File: src/rtl/rocketcpu_uart_fifo.sv
// rocketcpu_uart_fifo: Wishbone UART with TX/RX FIFOs, runtime baud divider,
// optional parity, sticky error flags and a maskable level interrupt.
module rocketcpu_uart_fifo #(
    parameter int DEFAULT_DIV = 104,
    parameter int FIFO_AW = 4
) (
    input  logic        i_wb_clk,
    input  logic        reset,
    input  logic [1:0]  i_wb_adr,
    input  logic [31:0] i_wb_dat,
    input  logic [3:0]  i_wb_sel,
    input  logic        i_wb_we,
    input  logic        i_wb_cyc,
    output logic [31:0] o_wb_rdt,
    output logic        o_wb_ack,
    output logic        ser_tx,
    input  logic        ser_rx,
    output logic        irq
);
    localparam int DEPTH = 1 << FIFO_AW;
    typedef enum logic [2:0] {IDLE, START, DATA, PARITY, STOP} state_t;

    logic [7:0] r_tx_mem [DEPTH];
    logic [7:0] r_rx_mem [DEPTH];
    logic [FIFO_AW-1:0] r_tx_wp, r_tx_rp, r_rx_wp, r_rx_rp;
    logic [FIFO_AW:0] r_tx_cnt, r_rx_cnt;
    logic [15:0] r_div;
    logic [4:0] r_ctrl;
    logic r_rxovr, r_ferr, r_perr, r_txovr;
    state_t r_tx_st, r_rx_st;
    logic [15:0] r_tx_ctr, r_tx_div, r_rx_ctr, r_rx_div;
    logic [2:0] r_tx_bit, r_rx_bit;
    logic [7:0] r_tx_sh, r_rx_sh;
    logic r_tx_pen, r_tx_pbit, r_rx_pen, r_rx_podd, r_rx_hold, r_rx_s1, r_rx_s2;

    logic w_acc, w_wr, w_rd, w_tx_empty, w_tx_full, w_rx_empty, w_rx_full, w_tx_busy;
    logic w_tx_wr, w_tx_push, w_tx_load, w_rx_pop, w_rx_done, w_rx_push, w_w1c;
    logic w_tx_tick, w_rx_tick, w_perr_set, w_ferr_set, w_unused;
    logic [7:0] w_tx_byte;
    logic [31:0] w_status, w_rdata;

    assign w_unused   = &{1'b0, i_wb_dat[31:16], i_wb_sel[3:1]};
    assign w_acc      = i_wb_cyc & ~o_wb_ack;
    assign w_wr       = w_acc & i_wb_we & i_wb_sel[0];
    assign w_rd       = w_acc & ~i_wb_we;
    assign w_w1c      = w_wr & (i_wb_adr == 2'd1);
    assign w_tx_empty = r_tx_cnt == '0;
    assign w_tx_full  = r_tx_cnt[FIFO_AW];
    assign w_rx_empty = r_rx_cnt == '0;
    assign w_rx_full  = r_rx_cnt[FIFO_AW];
    assign w_tx_busy  = (r_tx_st != IDLE) | ~w_tx_empty;
    assign w_tx_byte  = r_tx_mem[r_tx_rp];
    assign w_tx_tick  = r_tx_ctr == '0;
    assign w_rx_tick  = r_rx_ctr == '0;
    // A new frame starts straight out of the stop bit so queued bytes leave no gap.
    assign w_tx_load  = ~w_tx_empty & ((r_tx_st == IDLE) | ((r_tx_st == STOP) & w_tx_tick));
    assign w_tx_wr    = w_wr & (i_wb_adr == 2'd0);
    assign w_tx_push  = w_tx_wr & (~w_tx_full | w_tx_load);
    assign w_rx_pop   = w_rd & (i_wb_adr == 2'd0) & ~w_rx_empty;
    assign w_rx_done  = (r_rx_st == STOP) & w_rx_tick & r_rx_s2;
    assign w_rx_push  = w_rx_done & (~w_rx_full | w_rx_pop);
    assign w_ferr_set = (r_rx_st == STOP) & w_rx_tick & ~r_rx_s2;
    assign w_perr_set = (r_rx_st == PARITY) & w_rx_tick & (r_rx_s2 != (^r_rx_sh ^ r_rx_podd));

    assign w_status = {{(15-FIFO_AW){1'b0}}, r_rx_cnt, 7'b0, r_txovr, r_perr, r_ferr, r_rxovr,
                       w_tx_busy, w_tx_full, w_tx_empty, w_rx_full, ~w_rx_empty};
    assign w_rdata  = (i_wb_adr == 2'd0) ? (w_rx_empty ? 32'h100 : {24'b0, r_rx_mem[r_rx_rp]}) :
                      (i_wb_adr == 2'd1) ? w_status :
                      (i_wb_adr == 2'd2) ? {16'b0, r_div} : {27'b0, r_ctrl};

    always_ff @(posedge i_wb_clk) begin
        if (w_tx_push) r_tx_mem[r_tx_wp] <= i_wb_dat[7:0];
        if (w_rx_push) r_rx_mem[r_rx_wp] <= r_rx_sh;
    end

    always_ff @(posedge i_wb_clk) begin
        if (reset) begin
            o_wb_ack <= 1'b0;
            o_wb_rdt <= '0;
            r_div    <= 16'(DEFAULT_DIV);
            r_ctrl   <= '0;
            {r_rxovr, r_ferr, r_perr, r_txovr} <= '0;
            {r_tx_wp, r_tx_rp, r_rx_wp, r_rx_rp} <= '0;
            r_tx_cnt <= '0;
            r_rx_cnt <= '0;
            irq      <= 1'b0;
        end else begin
            o_wb_ack <= w_acc;
            if (w_rd) o_wb_rdt <= w_rdata;
            if (w_wr & (i_wb_adr == 2'd2)) r_div <= (i_wb_dat[15:0] < 16'd4) ? 16'd4 : i_wb_dat[15:0];
            if (w_wr & (i_wb_adr == 2'd3)) r_ctrl <= i_wb_dat[4:0];
            r_rxovr  <= (r_rxovr & ~(w_w1c & i_wb_dat[5])) | (w_rx_done & ~w_rx_push);
            r_ferr   <= (r_ferr  & ~(w_w1c & i_wb_dat[6])) | w_ferr_set;
            r_perr   <= (r_perr  & ~(w_w1c & i_wb_dat[7])) | w_perr_set;
            r_txovr  <= (r_txovr & ~(w_w1c & i_wb_dat[8])) | (w_tx_wr & ~w_tx_push);
            r_tx_wp  <= r_tx_wp + FIFO_AW'(w_tx_push);
            r_tx_rp  <= r_tx_rp + FIFO_AW'(w_tx_load);
            r_tx_cnt <= r_tx_cnt + (FIFO_AW+1)'(w_tx_push) - (FIFO_AW+1)'(w_tx_load);
            r_rx_wp  <= r_rx_wp + FIFO_AW'(w_rx_push);
            r_rx_rp  <= r_rx_rp + FIFO_AW'(w_rx_pop);
            r_rx_cnt <= r_rx_cnt + (FIFO_AW+1)'(w_rx_push) - (FIFO_AW+1)'(w_rx_pop);
            irq      <= (r_ctrl[0] & ~w_rx_empty) | (r_ctrl[1] & w_tx_empty) |
                        (r_ctrl[2] & (r_rxovr | r_ferr | r_perr | r_txovr));
        end
    end

    // Divider and parity settings are latched per frame so mid-frame writes wait.
    always_ff @(posedge i_wb_clk) begin
        if (reset) begin
            r_tx_st   <= IDLE;
            ser_tx    <= 1'b1;
            r_tx_ctr  <= '0;
            r_tx_div  <= 16'(DEFAULT_DIV);
            r_tx_bit  <= '0;
            r_tx_sh   <= '0;
            r_tx_pen  <= 1'b0;
            r_tx_pbit <= 1'b0;
        end else if (w_tx_load) begin
            r_tx_st   <= START;
            ser_tx    <= 1'b0;
            r_tx_ctr  <= r_div - 16'd1;
            r_tx_div  <= r_div;
            r_tx_bit  <= '0;
            r_tx_sh   <= w_tx_byte;
            r_tx_pen  <= r_ctrl[3];
            r_tx_pbit <= ^w_tx_byte ^ r_ctrl[4];
        end else if (r_tx_st != IDLE) begin
            if (!w_tx_tick) r_tx_ctr <= r_tx_ctr - 16'd1;
            else begin
                r_tx_ctr <= r_tx_div - 16'd1;
                case (r_tx_st)
                    START: begin
                        ser_tx  <= r_tx_sh[0];
                        r_tx_sh <= r_tx_sh >> 1;
                        r_tx_st <= DATA;
                    end
                    DATA: begin
                        ser_tx   <= (r_tx_bit == 3'd7) ? (r_tx_pen ? r_tx_pbit : 1'b1) : r_tx_sh[0];
                        r_tx_sh  <= r_tx_sh >> 1;
                        r_tx_bit <= r_tx_bit + 3'd1;
                        r_tx_st  <= (r_tx_bit != 3'd7) ? DATA : r_tx_pen ? PARITY : STOP;
                    end
                    PARITY: begin
                        ser_tx  <= 1'b1;
                        r_tx_st <= STOP;
                    end
                    default: r_tx_st <= IDLE;
                endcase
            end
        end
    end

    // After a framing error the receiver stays disarmed until the line idles high.
    always_ff @(posedge i_wb_clk) begin
        if (reset) begin
            r_rx_s1   <= 1'b1;
            r_rx_s2   <= 1'b1;
            r_rx_st   <= IDLE;
            r_rx_ctr  <= '0;
            r_rx_div  <= 16'(DEFAULT_DIV);
            r_rx_bit  <= '0;
            r_rx_sh   <= '0;
            r_rx_pen  <= 1'b0;
            r_rx_podd <= 1'b0;
            r_rx_hold <= 1'b0;
        end else begin
            r_rx_s1 <= ser_rx;
            r_rx_s2 <= r_rx_s1;
            if (r_rx_st == IDLE) begin
                if (r_rx_hold) r_rx_hold <= ~r_rx_s2;
                else if (!r_rx_s2) begin
                    r_rx_st   <= START;
                    r_rx_ctr  <= (r_div >> 1) - 16'd1;
                    r_rx_div  <= r_div;
                    r_rx_bit  <= '0;
                    r_rx_pen  <= r_ctrl[3];
                    r_rx_podd <= r_ctrl[4];
                end
            end else if (!w_rx_tick) r_rx_ctr <= r_rx_ctr - 16'd1;
            else begin
                r_rx_ctr <= r_rx_div - 16'd1;
                case (r_rx_st)
                    START: r_rx_st <= r_rx_s2 ? IDLE : DATA;
                    DATA: begin
                        r_rx_sh  <= {r_rx_s2, r_rx_sh[7:1]};
                        r_rx_bit <= r_rx_bit + 3'd1;
                        r_rx_st  <= (r_rx_bit != 3'd7) ? DATA : r_rx_pen ? PARITY : STOP;
                    end
                    PARITY: r_rx_st <= STOP;
                    default: begin
                        r_rx_st   <= IDLE;
                        r_rx_hold <= ~r_rx_s2;
                    end
                endcase
            end
        end
    end
endmodule

File: config.mk
export PLATFORM = ihp-sg13g2
export DESIGN_NAME = rocketcpu_uart_fifo
export DESIGN_NICKNAME = d
export VERILOG_FILES = /design/src/rtl/rocketcpu_uart_fifo.sv
export SDC_FILE = /design/constraint.sdc
export NUM_CORES = 1
export LEC_CHECK = 0
export ABC_CLOCK_PERIOD_IN_PS = 4420
export BUFFER_PORTS_ARGS = -buffer_cell sg13g2_buf_2
export CORE_ASPECT_RATIO = 1.2
export CORE_UTILIZATION = 36
export CTS_CLUSTER_DIAMETER = 150
export DETAILED_ROUTE_END_ITERATION = 6
export PLACE_DENSITY_LB_ADDON = 0.05
export SLEW_MARGIN = 20
export SYNTH_ARGS = -nofsm -noshare
export SYNTH_HDL_FRONTEND = slang
export SYNTH_SLANG_ARGS = --single-unit
File: constraint.sdc
create_clock -name i_wb_clk -period 4.42 [get_ports i_wb_clk]
set_input_delay 0.663 -clock i_wb_clk [delete_from_list [all_inputs] [get_ports i_wb_clk]]
set_output_delay 0.663 -clock i_wb_clk [all_outputs]
set_load 0.05 [all_outputs]
[Word-level counts from Yosys, hierarchy flattened]
Memory sizes are Yosys's and may differ from the RTL's. A register that Yosys moved wholly into a read port is not among the register bits.
Cells that the tools add are included.
Cells by class
  add/subtract/negate cells: 16
  bitwise operators: 62
  reductions and logical operators: 30
  multiplexer cells: 51
  magnitude comparators: 1
  equality and inequality tests: 18
Operators with widths (number)
  $mux 16: 9
  $sub 16x1->16 const B: 5
  $mux 21: 2
  $mux 3: 13
  $and 1x1->1: 32
  $logic_not 16->1: 2
  $mux 8: 4
  $pmux 3 s3: 2
  $reduce_and 3->1: 6
  $add 4x1->4: 4
  $lt 16x3->1 const B: 1
  $mux 1: 16
  $reduce_xor 8->1: 2
  $sub 15x1->16 const B: 1
  $not 1->1: 15
  $or 1x1->1: 13
  $eq 3x2->1 const B: 4
  $add 5x1->5: 2
  $logic_not 5->1: 2
  $reduce_bool 2->1: 5
  $sub 5x1->5: 2
  $eq 3x3->1 const B: 3
  $mux 9: 1
  $mux 4: 2
  other kinds (19): 30
Word-level totals
  bits in registers: 185
  memories kept: 2
  output and inout bits: 35
  memory bits (writable): 256
Memory list
  r_rx_mem: depth 16, bits a word 8, read ports 1, clocked after memory_dff 1, wr ports 1, line 24  | logic [7:0] r_rx_mem [DEPTH];
  r_tx_mem: depth 16, bits a word 8, read ports 1, clocked after memory_dff 1, wr ports 1, line 23  | logic [7:0] r_tx_mem [DEPTH];

[Logic depth before layout (Yosys ltp)]
Gate-level depths: netlist (run 1).
  depth in word-level cells: 10
  mapped depth: 15
  gate-level depth less buffers: 9

[Worst setup path before layout (run 1)]
Ideal clock, no wire load.
  kind: input to register
  start: input port i_wb_cyc
  end: memory r_tx_mem[13][0]
  library setup time: 122 ps
  data arrival time: 1903 ps
  path buffers: 4
  required time: 4298 ps
  stages: 12
  path slack: 2394 ps
  path through: nor2b_1 nand3_1 buf_2 nor2_1 and2_1 buf_4 nand2_1 or2_1 buf_4 nor2_1 buf_4 mux2_1
On the way
  word-level cells in the longest chain between the ends: 7
RTL lines
  from (decl): line 13  | input logic i_wb_cyc,
  $and 1x1->1: line 43  | assign w_acc = i_wb_cyc & ~o_wb_ack;
  $and 1x1->1 (2 in series): line 44  | assign w_wr = w_acc & i_wb_we & i_wb_sel[0];
  $and 1x1->1: line 57  | assign w_tx_wr = w_wr & (i_wb_adr == 2'd0);
  $and 1x1->1: line 58  | assign w_tx_push = w_tx_wr & (~w_tx_full | w_tx_load);
  $mux 1: line 72  | if (w_tx_push) r_tx_mem[r_tx_wp] <= i_wb_dat[7:0];
  $mux 1 (not written as such): line 72
  to (decl): line 23
No other way between the ends.

[Final worst setup path (run 1)]
  start: input port i_wb_cyc
  end: memory r_tx_mem[3][0]
The elaborated chain is that of the path after synthesis.

==> results of run 1 <==
## worst register-to-register path, stage delays in order (launching register included)
cell,delay [ns]
dfrbpq_1,0.19
nor4_1,0.27
and4_1,0.38
nand4_1,0.46
nor2b_2,0.15
nand2_1,0.13
nor3_1,0.77
mux2_1,0.31
## registers in the layout, summed over array words and instances (netlist names), 8 cells and up
signal / count
r_rx_ctr: 16
r_tx_div: 16
r_rx_sh: 8
r_tx_ctr: 16
r_rx_mem: 128
r_tx_sh: 8
r_tx_mem: 128
r_div: 16
r_rx_div: 16
o_wb_rdt: 21
## cell type report
type	instances	share of cell area (%)
Sequential cell	430	46.9
Multi-Input combinational cell	1253	35.8
Tie cell	441	7.13
Clock buffer	65	6.56
Timing Repair Buffer	191	3.28
Inverter	22	0.267
Clock inverter	1	0.0162
## through the flow
step                util (%)  std cells  area, um^2  setup WS (ns)
floorplan                  -       2386       42700           2.39
global placement        38.7       2337       42000           1.24
global route            41.4       2403       44900           1.29
detailed placement      38.7       2337       42000           1.20
CTS                     41.4       2403       44900           1.56
finish                  41.4       2403       44900           1.54
## final timing paths
kind	startpoint	to	slack (ns)	cells after the start
setup reg to reg	r_rx_ctr[9]	r_rx_mem[13][5]	1.64	7
setup / recovery	i_wb_cyc	r_tx_mem[3][0]	1.54	9
hold reg to reg	r_rx_s1	r_rx_s2	0.27	1
hold / removal	r_rx_s1	r_rx_s2	0.27	1
## layer usage
metal / up-vias / wire length [um]
Metal5: - / 0
Metal4: 0 / 1300
Metal3: 162 / 34900
Metal2: 6599 / 39500
Metal1: 7636 / -
## power groups by stage
stage               registers [mW]  clock network [mW]  logic, mW
floorplan                     5.60                   0       1.19
global placement              5.65                   0       1.36
detailed placement            5.65                   0       1.36
CTS                           5.61                3.38       1.37
global route                  5.62                3.51       1.53
finish                        5.61                3.32       1.35
## kinds of logic after synthesis
kind of cell / count (synthesis) / synth area share (%)
compound gates: 283 / 6.85
xor+xnor: 62 / 2.28
buf+inv: 262 / 5.82
flops: 430 / 53.4
mux: 344 / 19.7
other cells: 2 / 0.0368
simple gates: 564 / 12.0
## Yosys cell counts
master	instances	area, um^2
a21oi_1	162	1470
or2_1	17	154
a221oi_1	5	72.6
nor3_2	6	98.0
and4_1	3	43.5
tielo	1	7.26
buf_8	12	283
nand4_1	17	185
nand2_1	182	1320
dfrbpq_1	430	21100
nor2b_1	17	154
nand3b_1	6	76.2
nor2b_2	1	12.7
mux4_1	76	2900
nand3_1	40	363
buf_4	20	290
buf_1	156	1130
tiehi	1	7.26
nor3_1	48	435
buf_2	52	472
or4_1	2	29.0
o21ai_1	74	671
a21o_1	13	165
nor2_1	157	1140
a22oi_1	26	282
nand2b_1	27	245
nor4_2	3	65.3
and2_1	12	109
a21oi_2	3	43.5
mux2_1	268	4860
or3_1	2	25.4
nor4_1	13	142
inv_1	22	120
xor2_1	29	421
xnor2_1	33	479
and3_1	9	114
nand2_2	1	10.9
and2_2	1	10.9
==> out/qor.yml, run 1 <==
status:
  outcome: "completed"
critical_path:
  end_kind: "flop"
  path_buf_inv: 2
  crit_top_cell: "nand3_1"
  start_kind: "input pin"
  cp_max_fo: 8
  critPathSlowestCell: "nor3_1"
  crit_arrival_ns: 3.05
  path_cells: "buf_2, nor2b_1, nand3_1, nor2_1, and2_1, buf_1, nand3_1, nor3_1, mux2_1"
  cp.required_ns: 4.59
  worstSetupPathType: "input pin to flop"
  cp_slowest_stage_delay_ns: 0.75
  cpLargestDelayFamily: "simple AND/OR/NAND/NOR gates"
cts:
  cts_resized: 0
  cts_tree: "built"
  cts_buffers: 63
  cts_root_buffer: "buf_16"
  cts-htree-levels: 3
  clk_latency_ns: 0.30
  cts_buffer_depth: 3
  cts_setup_buffers: 0
  clk_pin_slew_ns: 0.03
  holdBufCountCts: 0
  clock-sinks: 430
logic_synthesis:
  postSynthAreaPerCell_um2: 20.3
  ys_warn_count: 1
  ys_types: 38
  synthesis.area_um2: 39500
  synthCells: 1947
  ys_seq_area_share_pct: 53.4
  synth-seq-cells: 430
sta:
  hold_viol: 0
  worstMarginPinSlew_ns: 0.964
  setup_viol: 0
  slew_headroom_pct: 61.5
  max_freq_mhz: 347
  finalCriticalPeriod_ns: 2.88
  setup_tns_ns: 0
  drv_fanout: 0
  drv_slew: 0
  rsz0062_at_grt: "no"
  fin_skew_ns: 0.0187
  holdWs_ns: 0.274
  post-route-period-util_pct: 65.2
grt:
  antenna_found_initial: 0
  grt_pass1_wl_um: 114000
  grtUsageTotal_pct: 7.34
  grt-busiest-layer: "Metal2"
  metal2_usage_pct: 17.3
  grt_use_metal4_pct: 0.0804
  grt_overflow: 0
  grt_max_degree: 9
  use_metal3_pct: 12.4
  grt_pass1_vias: 15243
detailed_routing:
  drtIter0Drc: 558
  wl_um: 75700
  ant_nets: 0
  routed_via_density: 5.99
  wl_per_cell_um: 31.5
  vias: 14397
  firstDrtPassIters: 5
  drc: 0
place:
  gp_congestion: 0.453
  portBuffers: 47
  hpwl_um: 57000
final_layout:
  seq_area_um2: 21100
  multi_input_area_um2: 16100
  mostFrequentLayoutCells: "430 x dfrbpq_1, 430 x tiehi, 268 x mux2_1, 182 x nand2_1, 162 x a21oi_1"
  layout.nets: 2445
  drive_gt1_share_pct: 5.37
  antenna_cells: 0
  syn_to_final_growth_pct: 13.8
  fillers: 6454
power_and_ir_drop:
  p_int_mw: 8.16
  peakVddDrop_v: 0.00212
  p_leak_nw: 4200
  comb_power_share_pct: 13.1
  seq_power_share_pct: 54.6
  power.total_mw: 10.3
  clkPwrFrac_pct: 32.3
  p_sw_share_pct: 20.5
  switchingPower_mw: 2.11
  p_per_area_nw_per_um2: 229
floorplanning:
  dieWidth_um: 337
  core_um2: 108000
  initial_utilization_pct: 36.4
  design.die.area_um2: 134000
  taps: 0
  fp.dieH_um: 398
  row_count: 95
  boundaryPins: 78
worst_hold_path:
  hp-class: "flop to flop"
run:
  maxCapViolCount: 0
(Power assumes the default switching activity.)
==> inputs of run 2 (changes only) <==
Settings changed: ABC_CLOCK_PERIOD_IN_PS 4420 to 2380.
Clock period 4.42 ns to 2.38 ns, I/O delays scaled along.
==> run 2 against run 1 <==
Clock power up 85%; non-clock buffer count up 68; die area is the same; register-to-register slack got worse by 1.4 ns; sequential share of layout area fell by 0.66 points; combinational power rose by 90%; final area is 1.4% higher.
==> out/qor.yml, run 2 (synthesized netlist as in run 1, its figures left out) <==
floorplanning:
  boundaryPins: 78  # unchanged
  taps: 0  # unchanged
  core_um2: 108000  # unchanged
  row_count: 95  # unchanged
  design.die.area_um2: 134000  # unchanged
  initial_utilization_pct: 36.4  # unchanged
  fp.dieH_um: 398  # unchanged
  dieWidth_um: 337  # unchanged
detailed_routing:
  routed_via_density: 5.90  # was 5.99
  wl_metal4_um: 973  # was 1300 um
  drtIter0Drc: 740  # was 558
  route.metal3.wl_um: 35300  # was 34900 um
  drc: 0  # unchanged
  firstDrtPassIters: 5  # unchanged
  wl_per_cell_um: 31.0  # was 31.5 um
  wl_um: 76600  # was 75700 um
  wl_metal2_um: 40300  # was 39500 um
  vias: 14578  # was 14397
  ant_nets: 0  # unchanged
sta:
  drv_slew: 0  # unchanged
  worstMarginPinSlew_ns: 0.456  # was 0.964 ns
  fin_skew_ns: 0.0111  # was 0.0187 ns
  fin_ws_ns: 0.217  # was 1.54 ns
  setup_tns_ns: 0  # unchanged
  post-route-period-util_pct: 90.9
  drv_fanout: 0  # unchanged
  slew_headroom_pct: 81.8  # was 61.5%
  max_freq_mhz: 462
  hold_viol: 0  # unchanged
  finalCriticalPeriod_ns: 2.16
  rsz0062_at_grt: "no"  # unchanged
  setup_viol: 0  # unchanged
cts:
  cts_buffers: 63  # unchanged
  cts_setup_buffers: 0  # unchanged
  holdBufCountCts: 0  # unchanged
  clock-sinks: 430  # unchanged
  cts_buffer_depth: 3  # unchanged
  clk_pin_slew_ns: 0.02  # was 0.03 ns
  cts_root_buffer: "buf_16"  # unchanged
  cts_resized: 0  # unchanged
  clk_latency_ns: 0.30  # about the same
  cts-htree-levels: 3  # unchanged
  cts_tree: "built"  # unchanged
power_and_ir_drop:
  peakVddDrop_v: 0.0134  # was 0.00212 V
  comb_power_share_pct: 13.4  # was 13.1%
  clkPwrFrac_pct: 32.1  # was 32.3%
  p_leak_nw: 4160  # was 4200 nW
  p_per_area_nw_per_um2: 420  # was 229 nW/um^2
  switchingPower_mw: 3.92  # was 2.11 mW
  p_int_mw: 15.2  # was 8.16 mW
  seq_power_share_pct: 54.4  # was 54.6%
  p_sw_share_pct: 20.5  # about the same
place:
  portBuffers: 47  # unchanged
  hpwl_um: 58100  # was 57000 um
  pre_cts_ws_ns: 0.207  # was 1.20 ns
  gp_congestion: 0.467  # was 0.453
critical_path:
  cp.required_ns: 2.56  # was 4.59 ns
  path_cells: "nor4_2, nand4_1, o21ai_1, buf_1, nand2_2, and2_2, nor4_2, nand4_1, xor2_1, a21oi_2"  # was buf_2, nor2b_1, nand3_1, nor2_1, and2_1, buf_1, nand3_1, nor3_1, mux2_1
  cp_max_fo: 7  # was 8
  end_kind: "flop"  # unchanged
  worstSetupPathType: "flop to flop"  # was input pin to flop
  start_kind: "flop"  # was input pin
  cp_slowest_stage_delay_ns: 0.28  # was 0.75 ns
  crit_arrival_ns: 2.34  # was 3.05 ns
  critPathSlowestCell: "nor4_2"  # was nor3_1
grt:
  grt_pass1_vias: 15737  # was 15243
  grt_overflow: 0  # unchanged
  grt_max_degree: 9  # unchanged
  antenna_found_initial: 0  # unchanged
  grt_pass1_wl_um: 116000  # was 114000 um
  grtUsageTotal_pct: 7.45  # was 7.34%
run:
  maxCapViolCount: 0  # unchanged
final_layout:
  layout.nets: 2513  # was 2445
  mostFrequentLayoutCells: "430 x dfrbpq_1, 430 x tiehi, 268 x mux2_1, 182 x nand2_1"  # was 430 x dfrbpq_1, 430 x tiehi, 268 x mux2_1, 182 x nand2_1, 162 x a21oi_1
  fillers: 6461  # was 6454
  reg_top3: "r_rx_mem x128, r_tx_mem x128, o_wb_rdt x21"  # unchanged
  seq_area_um2: 21100  # unchanged
  multi_input_area_um2: 16100  # unchanged
  drive_gt1_share_pct: 7.20  # was 5.37%
  antenna_cells: 0  # unchanged
  syn_to_final_growth_pct: 15.4  # was 13.8%
worst_hold_path:
  hp-class: "input pin to flop"  # was flop to flop
status:
  outcome: "completed"  # unchanged
run 2: cell types whose count changed in the layout (fill, tap and decap cells not counted):
| cell | change |
|---|---|
| buf_2 | +41 |
| buf_1 | +19 |
| buf_4 | +6 |
| buf_8 | +2 |
run 2: layer usage:
metal	share of wire (%)	track usage, %	vias to the layer above
Metal1	-	-	7760
Metal2	53	17.7	6665
Metal3	46	12.5	153
Metal4	1.3	0	0
Metal5	0	0	-
run 2: power groups by stage:
stage,registers (mW),logic [mW],clock network (mW)
final,10.4,2.57,6.15
after global routing,10.4,2.90,6.53
after CTS,10.4,2.60,6.26
after detailed placement,10.5,2.59,0
after global placement,10.5,2.58,0
after floorplan,10.4,2.21,0
run 2: final timing paths:
| kind | slack [ns] | end | depth (start not counted) | start |
|---|---|---|---|---|
| max | 0.22 | r_tx_ctr[15] | 10 | r_tx_ctr[11] |
| min | 0.23 | r_rx_s1 | 2 | ser_rx |
| max reg2reg | 0.22 | r_tx_ctr[15] | 10 | r_tx_ctr[11] |
| min reg2reg | 0.28 | r_rx_s2 | 1 | r_rx_s1 |
run 2: layout make-up:
class / instances / share of cell area (%)
clock buffer: 65 / 6.47
clock inverter: 1 / 0.0159
inverter: 22 / 0.263
multi-input combinational: 1253 / 35.3
sequential: 430 / 46.2
tie: 441 / 7.03
timing repair buffer: 259 / 4.65
run 2: worst max-delay path, delay by kind of cell, from the launching register on:
family | cells | cell delay, ns
compound gates | 2 | 0.23
xor+xnor | 1 | 0.15
buf+inv | 1 | 0.21
flops | 1 | 0.20
simple gates | 6 | 1.24
run 2: through the flow:
stage               total power, mW  instances  hold slack, ns  area (um^2)  utilization, %
global route                   19.9       2471           0.172        45600            42.0
CTS                            19.3       2471           0.164        45600            42.0
finish                         19.1       2471           0.228        45600            42.0
detailed placement             13.1       2405           0.282        42600            39.3
floorplan                      12.6       2386           0.266        42700               -
global placement               13.1       2405           0.278        42600            39.3
